--- config.mk ---
export PLATFORM = asap7
export DESIGN_NAME = serial_mp_adder_ctrl
export DESIGN_NICKNAME = d
export VERILOG_FILES = /design/src/rtl/serial_mp_adder_ctrl.sv
export SDC_FILE = /design/constraint.sdc
export NUM_CORES = 1
export LEC_CHECK = 0
export CAP_MARGIN = 30
export CORE_MARGIN = 1
export CORE_UTILIZATION = 45
export CORNER = BC
export DETAILED_ROUTE_END_ITERATION = 8
export DONT_BUFFER_PORTS = 1
export PLACE_DENSITY = 0.71
export RECOVER_POWER = 50
export SYNTH_ARGS = -nofsm -noshare
export SYNTH_HDL_FRONTEND = slang
export SYNTH_SLANG_ARGS = --single-unit
--- constraint.sdc ---
# times in ps, capacitances in fF
create_clock -name clk -period 490 [get_ports clk]
set_input_delay 0 -clock clk [delete_from_list [all_inputs] [get_ports clk]]
set_output_delay 0 -clock clk [all_outputs]
set_load 3 [all_outputs]
--- src/rtl/serial_mp_adder_ctrl.sv ---
`default_nettype none
// ============================================================================
// Module   : serial_mp_adder_ctrl
// Purpose  : Multi-precision adder sequencer. Wide operands are latched on a
//            start/ready handshake, then added one byte per cycle through a
//            single 8-bit adder stage with the carry chained in a register.
//            A one-cycle done pulse marks the registered result as valid.
// Ports    : clk    - system clock, rising edge
//            rst_n  - asynchronous active-low reset
//            start  - request, accepted only while ready=1
//            a, b   - W-bit operands (W = 8*NBYTES), sampled on accept
//            cin    - carry into byte 0, sampled on accept
//            sub    - (ADD_SUB_EN only) 1 = compute a-b, sampled on accept
//            ready  - high in IDLE
//            busy   - high in ADD
//            done   - one-cycle result-valid pulse
//            sum    - W-bit registered result (modulo 2^W)
//            cout   - registered carry out of the top byte
// Options  : define ADD_SUB_EN to add the sub port and subtract mode.
// Revision : 1.0 - initial release
// ============================================================================
module serial_mp_adder_ctrl #(
   parameter int NBYTES = 4
) (
   input  logic                  clk,
   input  logic                  rst_n,
   input  logic                  start,
   input  logic [8*NBYTES-1:0]   a,
   input  logic [8*NBYTES-1:0]   b,
   input  logic                  cin,
`ifdef ADD_SUB_EN
   input  logic                  sub,
`endif
   output logic                  ready,
   output logic                  busy,
   output logic                  done,
   output logic [8*NBYTES-1:0]   sum,
   output logic                  cout
);

   localparam int c_w     = 8 * NBYTES;
   localparam int c_idx_w = (NBYTES > 1) ? $clog2(NBYTES) : 1;
   localparam logic [c_idx_w-1:0] c_last_idx = c_idx_w'(NBYTES - 1);

   typedef enum logic [1:0] {
      S_IDLE = 2'd0,
      S_ADD  = 2'd1,
      S_DONE = 2'd2
   } state_t;

   state_t              state_q, state_d;
   logic [c_w-1:0]      a_q, a_d;
   logic [c_w-1:0]      b_q, b_d;
   logic                carry_q, carry_d;
   logic [c_idx_w-1:0]  idx_q, idx_d;
   logic [c_w-1:0]      sum_q, sum_d;
   logic                cout_q, cout_d;
   logic                ready_q, ready_d;
   logic                busy_q, busy_d;
   logic                done_q, done_d;

   // Shared byte-wide adder stage
   logic [7:0]          a_byte;
   logic [7:0]          b_byte;
   logic [8:0]          byte_sum;

   assign a_byte   = a_q[8*idx_q +: 8];
   assign b_byte   = b_q[8*idx_q +: 8];
   assign byte_sum = {1'b0, a_byte} + {1'b0, b_byte} + {8'd0, carry_q};

   always_comb begin
      state_d = state_q;
      a_d     = a_q;
      b_d     = b_q;
      carry_d = carry_q;
      idx_d   = idx_q;
      sum_d   = sum_q;
      cout_d  = cout_q;

      case (state_q)
         S_IDLE: begin
            if (start) begin
               a_d     = a;
`ifdef ADD_SUB_EN
               // Two's-complement subtract: a + ~b + 1, cin ignored
               b_d     = sub ? ~b : b;
               carry_d = sub ? 1'b1 : cin;
`else
               b_d     = b;
               carry_d = cin;
`endif
               idx_d   = '0;
               state_d = S_ADD;
            end
         end

         S_ADD: begin
            sum_d[8*idx_q +: 8] = byte_sum[7:0];
            carry_d             = byte_sum[8];
            if (idx_q == c_last_idx) begin
               // Index stays at NBYTES-1; it is reloaded on the next accept
               cout_d  = byte_sum[8];
               state_d = S_DONE;
            end else begin
               idx_d = idx_q + 1'b1;
            end
         end

         S_DONE: begin
            state_d = S_IDLE;
         end

         default: begin
            state_d = S_IDLE;
         end
      endcase

      // Status outputs are registered copies of the next-state decode
      ready_d = (state_d == S_IDLE);
      busy_d  = (state_d == S_ADD);
      done_d  = (state_d == S_DONE);
   end

   always_ff @(posedge clk or negedge rst_n) begin
      if (!rst_n) begin
         state_q <= S_IDLE;
         a_q     <= '0;
         b_q     <= '0;
         carry_q <= 1'b0;
         idx_q   <= '0;
         sum_q   <= '0;
         cout_q  <= 1'b0;
         ready_q <= 1'b1;
         busy_q  <= 1'b0;
         done_q  <= 1'b0;
      end else begin
         state_q <= state_d;
         a_q     <= a_d;
         b_q     <= b_d;
         carry_q <= carry_d;
         idx_q   <= idx_d;
         sum_q   <= sum_d;
         cout_q  <= cout_d;
         ready_q <= ready_d;
         busy_q  <= busy_d;
         done_q  <= done_d;
      end
   end

   assign ready = ready_q;
   assign busy  = busy_q;
   assign done  = done_q;
   assign sum   = sum_q;
   assign cout  = cout_q;

endmodule
`default_nettype wire

### Yosys cells after proc, flatten, opt, wreduce, memory -nomap -nowiden

Cells that the tools add are included.

| operators by class | value |
|---|---|
| equal/unequal tests | 6 |
| mux-type cells | 9 |
| shifts and indexed selects | 4 |
| reductions and logical operators | 7 |
| add/sub/neg operators | 4 |
| div/mod/pow operators | 0 |
| bitwise gates (word level) | 0 |
| $lt $le $gt $ge | 0 |
| multipliers | 0 |

Operators by type and width:

| cell | count |
|---|---|
| $shiftx 32x6->8 | 2 |
| $neg 5->34 | 1 |
| $shift 8x34->32 const A | 1 |
| $shiftx 8x34->32 | 1 |
| $bwmux 32 | 1 |
| $add 8x8->9 | 1 |
| $add 9x1->9 | 1 |
| $mux 2 | 4 |
| $pmux 2 s2 | 2 |
| $reduce_and 2->1 | 3 |
| $eq 2x1->1 const B | 2 |
| $eq 2x2->1 const B | 2 |
| $logic_not 2->1 | 2 |
| $ne 2x2->1 const B | 2 |
| $reduce_and 3->1 | 1 |
| $add 2x1->2 const B | 1 |
| $pmux 1 s2 | 1 |
| $reduce_bool 2->1 | 1 |
| $mux 1 | 1 |

| storage, ports and cells | value |
|---|---|
| ROM bits | 0 |
| memories kept | 0 |
| bits in latches | 0 |
| input bits | 68 |
| logic and storage cells | 40 |
| RAM bits | 0 |
| flip-flop bits (word level) | 105 |
| output and inout port bits | 36 |

### Logic depth before layout (Yosys ltp)

Gate-level depths: netlist of the first run.

| logic depth | value |
|---|---|
| depth after elaboration | 5 |
| gate-level depth with buffers | 14 |
| gate-level depth less buffers | 11 |

### Worst setup path before layout of the first run

OpenSTA, ideal clock, no wires.

| timing path | value |
|---|---|
| path type | register to register |
| start point | reg idx_q[1] |
| end point | reg sum_q[12] (netlist: sum[12]) |
| library setup time | 14.7 ps |
| cell stages (with the launch flop) | 14 |
| path slack | 163.1 ps |
| clock period less this slack | 326.9 ps |
| data arrival time | 312.2 ps |
| required time | 475.3 ps |
| cells stage by stage | DFFASRHQNx1 BUFx2 BUFx2 BUFx2 OA211x2 INVx1 OA21x2 FAx1 FAx1 INVx1 MAJx2 AO21x1 XNOR2x2 OA21x2 |

| on the way | value |
|---|---|
| word-level cells in the longest chain between the ends | 5 |

RTL lines:

| item | RTL line | text |
|---|---|---|
| from (decl) | 55 | `logic [c_idx_w-1:0] idx_q, idx_d;` |
| from (signal assigned) | 141 | `idx_q <= idx_d;` |
| $shiftx 32x6->8, on equally long branches | 67, 68 |  |
| $add 8x8->9 | 69 | `assign byte_sum = {1'b0, a_byte} + {1'b0, b_byte} + {8'd0, carry_q};` |
| $add 9x1->9 | 69 |  |
| $shiftx 8x34->32 | 98 | `sum_d[8*idx_q +: 8] = byte_sum[7:0];` |
| $bwmux 32 * | 98 |  |
| to (signal assigned) | 142 | `sum_q <= sum_d;` |
| to (decl) | 56 | `logic [c_w-1:0] sum_q, sum_d;` |

Every way passes the cells marked *; elsewhere a longest branch is shown, timed or not.
A chain may end at the register's enable or synchronous reset.

### Worst setup path in the final report of the first run

| timing path | value |
|---|---|
| start point | reg idx_q[0] |
| end point | reg carry_q |

| on the way | value |
|---|---|
| word-level cells in the longest chain between the ends | 4 |

RTL lines:

| item | RTL line | text |
|---|---|---|
| $shiftx 32x6->8, on equally long branches | 67, 68 |  |
| $add 8x8->9 * | 69 |  |
| $add 9x1->9 * | 69 |  |
| $pmux 1 s2 * | 80 | `case (state_q)` |
| to (signal assigned) | 140 | `carry_q <= carry_d;` |
| to (decl) | 54 | `logic carry_q, carry_d;` |

Marked as above.

==> results of run 1 <==
## logic make-up (layout without fill, tap and decap cells)
family,Yosys count,in the layout,share of synthesized area [%]
AOI/OAI and AO/OA,171,171,22.27
xor gates and xnor gates,11,11,2.167
adders and majority gates,8,8,1.445
buffers and inverters,101,398,7.559
DFF,103,103,47.19
other,1,103,0.05286
and+or+nand+nor,179,179,19.31
## registers in the layout, summed over array words and instances, names as in the netlist
register,flops
a_q,32
b_q,32
carry_q,1
cout,1
done,1
idx_q,2
ready,1
state_q,1
sum,32
## metrics by stage
step | cell area (um2) | setup WS, ps | power [mW]
2_1_floorplan | 87.20 | 163.1 | 2.023
3_3_place_gp | 87.23 | 141.1 | 2.095
3_5_place_dp | 87.23 | 135.3 | 2.116
4_1_cts | 100.4 | 130.3 | 2.440
5_1_grt | 111.7 | 113.7 | 2.660
6_report | 111.7 | 124.2 | 2.571
## final cells by class
class,count,area share (%)
inverter,67,2.688
multi-input combinational,369,33.49
sequential,103,34.95
timing repair buffer,315,20.75
tap,98,2.558
tie,103,4.032
clock inverter,4,0.2871
clock buffer,12,1.253
## power groups by stage
stage | clock [mW] | sequential [mW] | combinational [mW]
final | 0.182 | 0.669 | 1.72
after global routing | 0.191 | 0.678 | 1.79
after CTS | 0.182 | 0.665 | 1.59
after detailed placement | 0 | 0.675 | 1.44
after global placement | 0 | 0.674 | 1.42
after floorplan | 0 | 0.642 | 1.38
## path summary, 6_finish.rpt
check,startpoint,depth (start not counted),endpoint
max,idx_q[0],11,carry_q
min reg2reg,sum[2],2,sum[2]
max in group asynchronous,rst_n,5,ready
max reg2reg,idx_q[0],11,carry_q
min,cin,5,carry_q
min in group asynchronous,rst_n,5,sum[3]
## worst max-delay path, stage by stage (launching register included)
cell	delay, ps
DFFASRHQNx1	102
BUFx3	53
NAND2x1	19
OA211x2	23
OR2x2	19
FAx1	15
INVx1	15
MAJx2	23
AO211x2	26
AND3x1	22
OA22x2	16
BUFx2	12
## routing by layer
layer / GRT usage [%] / routed length, um / part of all wire (%) / vias to the layer above
M3: 16.63 / 1001 / 51 / 468
M1: - / - / - / 2567
M4: 3.314 / 213 / 11 / 66
M5: 2.536 / 60 / 3.0 / 0
M2: 20.78 / 702 / 35 / 3649
M7: 0 / 0 / 0 / -
M6: 0 / 0 / 0 / 0
## cell usage after synthesis, types with 3 or more instances
cell / n / area (um2)
AO22x1: 3 / 0.3937
OR4x1: 5 / 0.5103
AO21x1: 92 / 8.048
OR3x1: 12 / 1.050
NOR2x1: 53 / 4.636
BUFx12f: 3 / 0.7873
BUFx3: 6 / 0.5249
AO21x2: 4 / 0.4082
BUFx2: 23 / 1.677
OA211x2: 23 / 2.683
AOI21x1: 3 / 0.3499
XOR2x2: 3 / 0.4811
OA21x2: 21 / 2.143
OA22x2: 7 / 1.021
MAJx2: 6 / 0.7873
INVx1: 65 / 2.843
AND3x1: 9 / 0.7873
OR2x2: 8 / 0.6998
OAI21x1: 4 / 0.4666
AND2x2: 45 / 3.937
NAND2x1: 41 / 3.587
XNOR2x2: 6 / 0.9623
AO211x2: 9 / 2.100
DFFASRHQNx1: 103 / 39.05
==> summary.txt, run 1 <==
Nets@finish -> 1038
Int Power -> 1.484 mW
Distinct cells, synth -> 40
Setup crit end kind -> register
Via density -> 6.303
Static Leakage -> 54.41 nW
Mapped Area -> 82.74 um2
First-pass GRT wire length -> 2748 um
CTS clk-pin slew, worst paths -> 22 ps
PD cells -> 23010 mW/mm2
Average wire per standard cell -> 1.847 um
I/O Buffers -> 0
CP required -> 527 ps
Seq/Total Area, Yosys -> 47.19%
GP Congestion -> 0.5987
Max_cap viols -> 1
Drt drc -> 0
Clk Latency, worst-skew pair -> 50 ps
Outcome -> finished with violations
Share of layout cells above drive strength 1 -> 48.10%
Worst vdd ir -> 7.228 mV
CTS Root Cell -> BUFx4
Sw Share -> 42.30%
Sequential fraction of design power -> 26.0%
Placed wire-length estimate -> 1231 um
Crit path max fanout -> 34
Core region area -> 178.6 um2
Clk sinks -> 103
Area growth syn-to-layout -> 35.03%
Comb pwr share -> 66.9%
Placed cells -> 744
Initial DRT Pass Iterations -> 4
Post-DRT Antenna Nets -> 0
Post-synthesis async set-or-reset flop share -> 100.0%
Slew Viols, Final -> 104
Fillers -> 862
Hold Vio Cnt, Final -> 0
Setup TNS Final -> 0 ps
FMAX -> 2734 MHz
Antenna cells -> 0
Fin crit share -> 74.66%
Critical path class -> reg2reg
Postcts setup bufs -> 0
Most frequent cells in the layout -> BUFx2 (311), DFFASRHQNx1 (103), TIEHIx1 (103), AO21x1 (92), INVx1 (65)
Register area -> 39.05 um2
Die area -> 242.1 um2
Vias in the first global route -> 5602
CTS Buf Count -> 9
DR vias -> 6750
Slew HR -> -17.72%
CP Data Arrival Time -> 403 ps
DR iter-0 viols -> 215
Net switching power -> 1.088 mW
RSZ-0062 raised after global routing -> false
Number of placement rows -> 49
I/O Pins -> 104
Initial Util -> 46.33%
Hold WS -> 3.181 ps
Final setup viols -> 0
Worst min path class -> in2reg
CTS Hold Bufs -> 154
Post-Route WL -> 1978 um
Seq cells post-synth -> 103
Largest net degree at the start of global routing -> 104
Area of the multi-input gates -> 37.41 um2
Worst Skew -> 3.682 ps
Clock buffer depth -> 2
Die span in x -> 15.56 um
GR Util All Layers -> 8.777%
Most common cell after layout, fill and taps aside -> BUFx2
CTS tree -> done
# H-tree levels -> 3
Yosys warns -> 1
Flop2flop setup slack -> 124 ps
Worst slew pin tran -> 376.7 ps
Clock network fraction of total power -> 7.1%
Die Height -> 15.56 um
Syn avg cell area -> 0.1441 um2
Synthesized instance count -> 574
Layout Cells excl Fill -> 1071
Ys flop type -> DFFASRHQNx1
GRT overflow -> 0
CP Launch Type -> register
Final core occ -> 62.56%
Min Clock Period, post-route -> 365.8 ps
Failing checks -> capacitance limit, slew limit
Note: power is estimated with default switching activity, not from simulation.
==> inputs of run 2 (changes only) <==
==> constraint.sdc (replaced) <==
# times in ps, capacitances in fF
create_clock -name clk -period 340 [get_ports clk]
set_input_delay 0 -clock clk [delete_from_list [all_inputs] [get_ports clk]]
set_output_delay 0 -clock clk [all_outputs]
set_load 3 [all_outputs]
==> summary.txt, run 2 (synthesized netlist as in run 1, its figures left out) <==
Initial Util -> 46.33% (unchanged)
Largest net degree at the start of global routing -> 104 (unchanged)
Outcome -> finished with violations (unchanged)
Hold Crit Depth -> 6 (was 5)
Min-delay src -> b[5] (was cin)
Die area -> 242.1 um2 (unchanged)
Number of placement rows -> 49 (unchanged)
Placed cells -> 749 (was 744)
Min Clock Period, post-route -> 321.3 ps (was 365.8 ps)
Setup crit end kind -> register (unchanged)
Postcts setup bufs -> 0 (unchanged)
Layout Cells excl Fill -> 1077 (was 1071)
Die span in x -> 15.56 um (unchanged)
Via density -> 6.375 (was 6.303)
CP Data Arrival Time -> 360 ps (was 403 ps)
Core region area -> 178.6 um2 (unchanged)
GP Congestion -> 0.5719 (was 0.5987)
Post-Route WL -> 1993 um (was 1978 um)
Pre-CTS setup slack -> 26.86 ps (was 135.3 ps)
Worst Skew -> 4.575 ps (was 3.682 ps)
Final worst setup slack -> 18.72 ps (was 124.2 ps)
Final core occ -> 63.00% (was 62.56%)
Share of layout cells above drive strength 1 -> 48.42% (was 48.10%)
GRT overflow -> 0 (unchanged)
DR iter-0 viols -> 193 (was 215)
Vias in the first global route -> 5668 (was 5602)
Placed wire-length estimate -> 1250 um (was 1231 um)
Reg2Reg Depth -> 11 (unchanged)
I/O Pins -> 104 (unchanged)
RSZ-0062 raised after global routing -> false (unchanged)
CTS Hold Bufs -> 154 (unchanged)
Antenna cells -> 0 (unchanged)
Post-DRT Antenna Nets -> 0 (unchanged)
Critical path class -> reg2reg (unchanged)
Area growth syn-to-layout -> 35.98% (was 35.03%)
M2 WL -> 703 um (was 702 um)
GR Util All Layers -> 9.120% (was 8.777%)
Clock buffer depth -> 2 (unchanged)
Crit path max fanout -> 13 (was 34)
Die Height -> 15.56 um (unchanged)
Hold Vio Cnt, Final -> 0 (unchanged)
DR vias -> 6866 (was 6750)
CTS Root Cell -> BUFx4 (unchanged)
I/O Buffers -> 0 (unchanged)
Slew Viols, Final -> 104 (unchanged)
Failing checks -> capacitance limit, slew limit (unchanged)
Setup TNS Final -> 0 ps (unchanged)
# H-tree levels -> 3 (unchanged)
Most frequent cells in the layout -> BUFx2 (311), DFFASRHQNx1 (103), TIEHIx1 (103), AO21x1 (92), INVx1 (65) (unchanged)
Final setup viols -> 0 (unchanged)
Clk sinks -> 103 (unchanged)
First-pass GRT wire length -> 2839 um (was 2748 um)
R2r endpoint -> carry_q (unchanged)
M4 WL -> 224 um (was 213 um)
Most common cell after layout, fill and taps aside -> BUFx2 (unchanged)
Max_cap viols -> 1 (unchanged)
Hold Path Sink -> b_q[5] (was carry_q)
Initial DRT Pass Iterations -> 4 (unchanged)
Clk Latency, worst-skew pair -> 52 ps (was 50 ps)
Fin crit share -> 94.49% (was 74.66%)
Drt drc -> 0 (unchanged)
Average wire per standard cell -> 1.851 um (was 1.847 um)
Routed wl M3 -> 1012 um (was 1001 um)
CTS tree -> done (unchanged)
Worst min path class -> in2reg (unchanged)
CTS Buf Count -> 9 (unchanged)
FMAX -> 3113 MHz (was 2734 MHz)
Nets@finish -> 1044 (was 1038)
Slew HR -> -28.56% (was -17.72%)
R2r startpoint -> idx_q[0] (unchanged)
Worst slew pin tran -> 411.4 ps (was 376.7 ps)
CP Launch Type -> register (unchanged)
CP required -> 379 ps (was 527 ps)
Flop2flop setup slack -> 19 ps (was 124 ps)
CTS clk-pin slew, worst paths -> 24 ps (was 22 ps)
## run 2: cell types whose count changed in the layout (fill, tap and decap cells not counted)
cell	before	now
BUFx12	1	0
BUFx6f	1	4
INVx4	0	1
CKINVDCx5p33	0	1
BUFx3	3	5
## run 2: critical path: stages (launching register included)
cell         delay, ps
DFFASRHQNx1         78
INVx5               23
AO21x1              21
OA21x2              19
FAx1                30
FAx1                22
INVx1               15
MAJx2               23
AO211x2             26
AND3x1              22
OA22x2              16
BUFx2               12
## run 2: cell type report
cell class / instances / area [um2]
Fill cell: 838 / 66.09
Sequential cell: 103 / 39.05
Multi-Input combinational cell: 369 / 37.41
Timing Repair Buffer: 321 / 23.87
Tie cell: 103 / 4.505
Inverter: 67 / 3.003
Tap cell: 98 / 2.858
Clock buffer: 10 / 1.094
Clock inverter: 6 / 0.7290
## run 2: how the worst max path moves through the flow
stage          cells past startpoint     start      end
2_1_floorplan                     13  idx_q[1]  sum[12]
3_3_place_gp                      10  idx_q[0]  sum[30]
3_5_place_dp                      10  idx_q[0]   sum[6]
4_1_cts                           10  idx_q[0]   sum[6]
5_1_grt                           11  idx_q[0]  carry_q
6_report                          11  idx_q[0]  carry_q
## run 2: metal layers
| metal | global-route usage [%] | part of all wire [%] | vias up |
|---|---|---|---|
| M6 | 0 | 0 | 0 |
| M4 | 3.395 | 11 | 54 |
| M3 | 17.52 | 51 | 508 |
| M1 | - | - | 2580 |
| M7 | 0 | 0 | - |
| M2 | 21.22 | 35 | 3724 |
| M5 | 2.754 | 2.7 | 0 |
## run 2: through the flow
step                hold WS [ps]  cell area (um2)
finish                     5.714            112.5
global route               4.218            112.5
CTS                       -40.50            101.1
detailed placement        -12.06            87.84
global placement          -10.29            87.84
floorplan                 -25.79            87.20
Power of run 2 is not shown: default switching activity piles up to over one toggle a cycle in this logic, so the estimate is an artifact.
